--- src/rtl/writeback_unit.sv ---
// ============================================================================
//  Module   : writeback_unit
//  Purpose  : RV32I writeback stage. Selects the result source, waits for the
//             load response, formats load data and drives the register-file
//             write port.
//  Options  : WB_MISALIGN_TRAP_EN - trap misaligned LH/LHU/LW at acceptance
//             instead of force-aligning them.
//  Revision : 1.0 - initial release
// ============================================================================
`default_nettype none

module writeback_unit (
    input  logic        clk_in,
    input  logic        rst_in,
    input  logic        wb_valid_in,
    input  logic [4:0]  rd_addr_wb_in,
    input  logic [1:0]  wb_sel_in,
    input  logic [2:0]  funct3_in,
    input  logic [31:0] alu_result_in,
    input  logic [31:0] pc_plus4_in,
    input  logic [31:0] csr_data_in,
    input  logic        dmem_rvalid_in,
    input  logic [31:0] dmem_rdata_in,
    output logic [4:0]  rd_addr_out,
    output logic [31:0] rd_out,
    output logic        wr_en_out,
    output logic        stall_out
`ifdef WB_MISALIGN_TRAP_EN
    ,
    output logic        misaligned_out
`endif
);

    localparam logic [1:0] c_SEL_ALU  = 2'b00;
    localparam logic [1:0] c_SEL_LOAD = 2'b01;
    localparam logic [1:0] c_SEL_PC4  = 2'b10;

    typedef enum logic [0:0] {
        S_IDLE     = 1'b0,
        S_WAIT_MEM = 1'b1
    } state_t;

    state_t      r_state;
    logic [4:0]  r_rd_addr;
    logic [31:0] r_rd;
    logic        r_wr_en;
    logic [4:0]  r_ld_rd;
    logic [2:0]  r_ld_funct3;
    logic [1:0]  r_ld_off;

    logic [31:0] w_sel_data;
    logic [31:0] w_load_data;
    logic        w_misaligned;

    // Halfword lane uses offset[1] only and LW ignores the offset, so a
    // misaligned access is silently force-aligned when it reaches this point.
    function automatic logic [31:0] fmt_load(
        input logic [2:0]  f3,
        input logic [1:0]  off,
        input logic [31:0] word
    );
        logic [7:0]  b;
        logic [15:0] h;
        logic [31:0] res;
        case (off)
            2'd0:    b = word[7:0];
            2'd1:    b = word[15:8];
            2'd2:    b = word[23:16];
            default: b = word[31:24];
        endcase
        h = off[1] ? word[31:16] : word[15:0];
        case (f3)
            3'b000:  res = {{24{b[7]}}, b};
            3'b001:  res = {{16{h[15]}}, h};
            3'b100:  res = {24'd0, b};
            3'b101:  res = {16'd0, h};
            default: res = word;
        endcase
        return res;
    endfunction

    always_comb begin
        w_sel_data = csr_data_in;
        if (wb_sel_in == c_SEL_ALU) begin
            w_sel_data = alu_result_in;
        end else if (wb_sel_in == c_SEL_PC4) begin
            w_sel_data = pc_plus4_in;
        end
    end

    assign w_load_data = fmt_load(r_ld_funct3, r_ld_off, dmem_rdata_in);

`ifdef WB_MISALIGN_TRAP_EN
    logic r_misaligned;

    // Byte loads can never be misaligned; reserved encodings behave as LW.
    always_comb begin
        case (funct3_in)
            3'b000, 3'b100: w_misaligned = 1'b0;
            3'b001, 3'b101: w_misaligned = alu_result_in[0];
            default:        w_misaligned = |alu_result_in[1:0];
        endcase
    end

    always_ff @(posedge clk_in) begin
        if (rst_in) begin
            r_misaligned <= 1'b0;
        end else begin
            r_misaligned <= (r_state == S_IDLE) && wb_valid_in &&
                            (wb_sel_in == c_SEL_LOAD) && w_misaligned;
        end
    end

    assign misaligned_out = r_misaligned;
`else
    assign w_misaligned = 1'b0;
`endif

    always_ff @(posedge clk_in) begin
        if (rst_in) begin
            r_state     <= S_IDLE;
            r_rd_addr   <= 5'd0;
            r_rd        <= 32'd0;
            r_wr_en     <= 1'b0;
            r_ld_rd     <= 5'd0;
            r_ld_funct3 <= 3'd0;
            r_ld_off    <= 2'd0;
        end else begin
            r_wr_en <= 1'b0;
            case (r_state)
                S_IDLE: begin
                    if (wb_valid_in) begin
                        if (wb_sel_in != c_SEL_LOAD) begin
                            r_rd      <= w_sel_data;
                            r_rd_addr <= rd_addr_wb_in;
                            r_wr_en   <= (rd_addr_wb_in != 5'd0);
                        end else if (!w_misaligned) begin
                            r_ld_rd     <= rd_addr_wb_in;
                            r_ld_funct3 <= funct3_in;
                            r_ld_off    <= alu_result_in[1:0];
                            r_state     <= S_WAIT_MEM;
                        end
                    end
                end
                S_WAIT_MEM: begin
                    if (dmem_rvalid_in) begin
                        r_rd      <= w_load_data;
                        r_rd_addr <= r_ld_rd;
                        r_wr_en   <= (r_ld_rd != 5'd0);
                        r_state   <= S_IDLE;
                    end
                end
                default: r_state <= S_IDLE;
            endcase
        end
    end

    assign rd_addr_out = r_rd_addr;
    assign rd_out      = r_rd;
    assign wr_en_out   = r_wr_en;
    assign stall_out   = (r_state == S_WAIT_MEM);

endmodule

`default_nettype wire

--- config.mk ---
export PLATFORM = ihp-sg13g2
export DESIGN_NAME = writeback_unit
export DESIGN_NICKNAME = d
export VERILOG_FILES = /design/src/rtl/writeback_unit.sv
export SDC_FILE = /design/constraint.sdc
export NUM_CORES = 1
export LEC_CHECK = 0
export BUFFER_PORTS_ARGS = -buffer_cell sg13g2_buf_1
export CAP_MARGIN = 40
export CORE_UTILIZATION = 51
export CTS_CLUSTER_SIZE = 7
export DETAILED_ROUTE_END_ITERATION = 12
export PLACE_DENSITY_LB_ADDON = 0.15
export SYNTH_ARGS = -nofsm -noshare
export SYNTH_HDL_FRONTEND = slang
export SYNTH_SLANG_ARGS = --single-unit
--- constraint.sdc ---
create_clock -name clk_in -period 1.3 [get_ports clk_in]
set_clock_uncertainty 0.15 [all_clocks]
set_input_delay 0.325 -clock clk_in [delete_from_list [all_inputs] [get_ports clk_in]]
set_output_delay 0.325 -clock clk_in [all_outputs]
set_load 0.02 [all_outputs]
==> metrics.cfg, run 1 <==
[layout]
drive_gt1_share_pct = 7.73
diodes = 0
synthToLayoutAreaGrowth_pct = 32.2
stdcell_area_um2 = 9200
nNetsFinal = 887

[setup_path]
critical_path_buf_inv_count = 2
critical_path.endpoint_type = flip-flop
worstPathMaxFanout = 7
start_kind = flip-flop
critical-path-top-delay-family = simple AND/OR/NAND/NOR gates
path_class = reg -> reg
cp.arrival_ns = 1.16
critical-path-max-stage-delay_ns = 0.24
required_ns = 1.24
cp_cell_sequence = nor2b_2 > buf_8 > buf_1 > and3_1 > o21ai_1 > a221oi_1
critPathSlowestCell = dfrbpq_1

[yosys]
yosysTopAreaCell = dfrbpq_1
yosysMostFrequentCell = o21ai_1
ys_top_cells_by_count = o21ai_1, dfrbpq_1, mux2_1, a21oi_1, nor2b_1
yosysWarnings = 1
netlist.area_leader.share_pct = 34.5
synth_flop_cell = dfrbpq_1
syn_area_um2 = 6960
ys_seq_elements = 49
avgSynthCellArea_um2 = 15.3
ys_seq_area_share_pct = 34.5
netlist_instances = 456
synth.distinct_cells = 30
synth.area.top_cells = dfrbpq_1, mux2_1, o21ai_1, a21oi_1, a221oi_1

[sta]
slew_headroom_pct = 92.4
min_period_ns = 1.22
hold_viol_final = 0
slew_viol_final = 0
rsz0062_at_grt = no
fin_setup_tns_ns = 0
fin_crit_sh_pct = 93.7
drv_fanout = 0
clock.fmax_mhz = 821
worst_pin_slew_ns = 0.191
finalSetupViolCount = 0

[route]
wl_metal2_mm = 10.5
routed-wl-metal4_um = 835
drt_iter0_markers = 236
dr.pass1.iters = 5
avgViaCountPerCell = 5.62
post_drt_wl_per_cell_um = 25.5
vias = 4212
drc_errors = 0
highest_layer = Metal5
metal3WireLength_mm = 7.73
final_antenna_net_count = 0
finalWirelength_mm = 19.1

[placement]
port_buffers = 180
dpl-instance-area_um2 = 9000
dpl.hpwl_mm = 16.5
routabilityCongestion = 0.546

[power_and_ir_drop]
p_per_area_nw_per_um2 = 397
p_leak_nw = 293
ir_drop_mv = 6.23

[grt]
grt-ovfl-total = 0
grt_use_total_pct = 11.1
antenna_found_initial = 0
grt_max_degree = 9
grt_pass1_vias = 4293
grt_pass1_wl_mm = 29.6

[die]
fp.coreArea_um2 = 13200
die_h_um = 152
dieArea_um2 = 23000
fp.dieW_um = 152
rows = 30
io_pins = 181
initial_utilization_pct = 52.8
taps = 0

[clock_tree]
cts.htree.levels = 3
clockRootBuffer = buf_4
cts.sinks = 49
tritoncts = done
clk_pin_slew_ns = 0.06
cts_buffers = 9
clk_latency_ns = 0.23
clockBufferDepth = 2

[run_status]
status = complete, no violations

[job]
max-cap-violations = 0

[min_path]
min_path_type = in -> reg

## worst register-to-register path, stage delays in order, from the launching register on
cell      delay [ns]
dfrbpq_1        0.24
nor2b_2         0.16
buf_8           0.11
buf_1           0.09
and3_1          0.13
o21ai_1         0.08
a221oi_1        0.13
## flip-flops by register name (all words and copies together), names as in the netlist
signal,count
rd_addr_out,5
r_ld_funct3,3
r_ld_off,2
stall_out,1
rd_out,32
wr_en_out,1
r_ld_rd,5
## what timing repair did
action / in CTS / in global routing
setup buffers: 0 / 1
setup endpoints to repair: 1 / 14
pin swaps: 0 / 3
resized for setup: 1 / 5
hold buffers: 0 / 0
cloned: 0 / 0
## cells in the final DEF, fill, tap and decap left out, types with 18 or more instances in the layout
master      n
buf_1     240
o21ai_1    61
mux2_1     49
tiehi      49
dfrbpq_1   47
a21oi_1    44
nor2b_1    30
nand2b_1   25
a221oi_1   23
nand2_1    22
nor2_1     18
## kinds of logic (layout without fill, tap and decap cells)
family	count (synthesis)	count (layout)	share of synthesized area, %
buffers and inverters	52	298	9.34
flip-flops	49	49	34.5
AO/OA/AOI/OAI	140	140	20.4
other	1	49	0.104
AND/OR/NAND/NOR	164	164	22.6
multiplexers	50	50	13.1
## layout make-up
cell class,count,area [µm²]
clock inverters,7,38.1
repair buffers,276,2330
inverters,6,34.5
clock buffers,9,131
tie cells,49,356
fillers,712,3980
flip-flops and latches,49,2400
multi-input cells,354,3900
## path summary, 6_finish.rpt
path,endpoint,depth (start not counted),slack [ns],startpoint
worst min register to register,rd_out[15],2,0.15,rd_out[15]
worst min-delay path,r_ld_funct3[1],3,0.1,funct3_in[1]
worst max-delay path,rd_out[3],6,0.08,r_ld_off[0]
worst max register to register,rd_out[3],6,0.08,r_ld_off[0]
## through the flow
| step | worst slack, ns | hold slack, ns | util, % | instances | total power [mW] |
|---|---|---|---|---|---|
| 3_5_place_dp | -0.0989 | 0.133 | 68.3 | 734 | 3.04 |
| 2_1_floorplan | 0.108 | 0.136 | - | 504 | 2.72 |
| 5_1_grt | 0.00170 | 0.0766 | 69.8 | 750 | 3.82 |
| 3_3_place_gp | -0.0438 | 0.127 | 68.3 | 734 | 3.01 |
| 6_report | 0.0814 | 0.0984 | 69.8 | 750 | 3.65 |
| 4_1_cts | 0.0135 | 0.0882 | 69.6 | 750 | 3.67 |
## metal layers
layer   vias to the layer above  GRT usage [%]
Metal5                        -              0
Metal4                        7         0.0786
Metal3                      129           15.9
Metal2                     1841           30.0
Metal1                     2235              -
## report_power, final
group          internal (mW)  switching (mW)
sequential              2.18          0.0415
clock                  0.272           0.367
combinational          0.378           0.422
Note: power is estimated with default switching activity, not from simulation.
==> run 2, diff against run 1 <==
Settings changed: MAX_ROUTING_LAYER set to Metal4.
==> run 2 against run 1 <==
  * Setup slack worse by 0.0087 ns
  * Total power increased by 0.12%
  * Sequential share of layout area did not move
  * Core utilization unchanged
  * Count of clock-buffer cells in the layout unchanged
  * Via count fell by 0.93%
  * Flip-flop and latch count did not move
  * First-iteration DRC count up 11%
  * Combinational power barely moved
  * Final area unchanged
  * Largest power group unchanged
  * Highest routed layer is now Metal4
==> metrics.cfg, run 2 (same netlist as run 1, synthesis figures left out) <==
[run_status]
status = complete, no violations

[setup_path]
rrSetupSlack_ns = 0.07  ; about the same
critical-path-top-delay-family = buffers and inverters
cp.arrival_ns = 1.18  ; +0.02 ns
path_class = reg -> reg
critical_path_buf_inv_count = 2  ; unchanged
worstPathMaxFanout = 8  ; +1
critical-path-max-stage-delay_ns = 0.22  ; -0.02 ns
required_ns = 1.25  ; about the same
critical_path.endpoint_type = flip-flop
cp_cell_sequence = mux2_1 > buf_1 > nand4_1 > buf_2 > and4_1 > o21ai_1
critPathSlowestCell = dfrbpq_1
start_kind = flip-flop

[min_path]
min_path_type = in -> reg

[route]
dr.pass1.iters = 4  ; -1
post_drt_wl_per_cell_um = 25.4  ; -0.29%
vias = 4173  ; -0.93%
final_antenna_net_count = 0  ; unchanged
drt_iter0_markers = 262  ; +11%
avgViaCountPerCell = 5.56  ; -0.93%
drc_errors = 0  ; unchanged
finalWirelength_mm = 19.0  ; -0.29%

[sta]
slew_headroom_pct = 92.4  ; about the same
worst_pin_slew_ns = 0.191  ; -0.000143 ns
hold_viol_final = 0  ; unchanged
slew_viol_final = 0  ; unchanged
min_period_ns = 1.23  ; +0.00868 ns
holdWs_ns = 0.0971  ; -0.00132 ns
rsz0062_at_grt = no
finalSetupViolCount = 0  ; unchanged
fin_crit_sh_pct = 94.4  ; +0.67 points
clock.fmax_mhz = 815  ; -0.71%
fin_setup_tns_ns = 0  ; unchanged
worst_slack_ns = 0.0728  ; -0.00868 ns
drv_fanout = 0  ; unchanged

[grt]
grt_pass1_vias = 4324  ; +0.72%
grt-ovfl-total = 0  ; unchanged
antenna_found_initial = 0  ; unchanged
grt_pass1_wl_mm = 29.6  ; +0.22%
grt_use_total_pct = 15.4  ; +4.3 points
grt_max_degree = 9  ; unchanged

[power_and_ir_drop]
clockPowerShare_pct = 17.6  ; about the same
p_int_mw = 2.82  ; about the same
switchingPower_mw = 0.834  ; +0.55%
p_leak_nw = 293  ; unchanged
power_mw = 3.66  ; +0.12%
p_seq_share_pct = 60.6  ; about the same
ir_drop_mv = 6.23  ; about the same
combPwrFrac_pct = 21.8  ; about the same
switching_share_pct = 22.8  ; +0.098 points
p_per_area_nw_per_um2 = 398  ; +0.12%

[placement]
post-place-ws_ns = -0.0989  ; unchanged
numPlacedInstances = 734  ; unchanged
routabilityCongestion = 0.680  ; +25%
dpl-instance-area_um2 = 9000  ; unchanged
dpl.hpwl_mm = 16.5  ; unchanged
port_buffers = 180  ; unchanged

[layout]
mostFrequentLayoutCell = buf_1
final_cell_mix = buf_1, o21ai_1, mux2_1, tiehi, dfrbpq_1
fillCellCount = 712  ; unchanged
stdcell_area_um2 = 9200  ; unchanged
synthToLayoutAreaGrowth_pct = 32.2  ; unchanged
regArea_um2 = 2400  ; unchanged
finalNonFillerCells = 750  ; unchanged
final_core_util_pct = 69.8  ; unchanged
nNetsFinal = 887  ; unchanged
largest_register_ff_count = 32  ; unchanged
drive_gt1_share_pct = 7.73  ; unchanged
diodes = 0  ; unchanged
multi_input_area_um2 = 3900  ; unchanged

[clock_tree]
clk_latency_ns = 0.24  ; about the same
cts_buffers = 9  ; unchanged
tritoncts = done
cts.sinks = 49  ; unchanged
cts.htree.levels = 3  ; unchanged
clockRootBuffer = buf_4
cts_hold_buf = 0  ; unchanged
clk_pin_slew_ns = 0.06  ; about the same
clockBufferDepth = 2  ; unchanged

[die]
dieArea_um2 = 23000  ; unchanged
fp.dieW_um = 152  ; unchanged
rows = 30  ; unchanged
initial_utilization_pct = 52.8  ; unchanged
io_pins = 181  ; unchanged
taps = 0  ; unchanged
die_h_um = 152  ; unchanged
fp.coreArea_um2 = 13200  ; unchanged

[job]
max-cap-violations = 0  ; unchanged

run 2: cell counts in the layout (fill, tap and decap cells not counted):
Identical to the previous run, type by type.
run 2: worst register-to-register path, stage by stage (launching register included):
cell	delay, ns
dfrbpq_1	0.22
mux2_1	0.17
buf_1	0.09
nand4_1	0.11
buf_2	0.14
and4_1	0.11
o21ai_1	0.11
run 2: metal layers:
layer   vias up  global-route usage [%]  wire (µm)
Metal2     1837                    30.1      10700
Metal4        0                  0.0786        651
Metal5        -                       -          0
Metal3      102                    15.8       7680
Metal1     2234                       -          -
run 2: worst paths after layout:
kind | startpoint | endpoint | depth (start not counted)
max | r_ld_off[0] | rd_out[14] | 6
min | funct3_in[1] | r_ld_funct3[1] | 3
max reg2reg | r_ld_off[0] | rd_out[14] | 6
min reg2reg | rd_out[11] | rd_out[11] | 2
run 2: layout make-up:
cell class / count / area share [%]
tie cells: 49 / 3.87
flip-flops and latches: 49 / 26.1
repair buffers: 276 / 25.3
multi-input cells: 354 / 42.4
clock buffers: 9 / 1.42
inverters: 6 / 0.375
clock inverters: 7 / 0.414
run 2: power groups by stage:
stage	Combinational, mW	Clock, mW	Sequential (mW)
global route	0.879	0.722	2.22
floorplan	0.422	0	2.30
finish	0.799	0.643	2.22
CTS	0.795	0.661	2.22
global placement	0.769	0	2.24
detailed placement	0.791	0	2.25
run 2: timing repair:
item / in CTS / in global routing
endpoints found under the setup margin: 1 / 14
pin swaps: 0 / 3
gates resized for setup: 1 / 5
setup buffers: 0 / 1
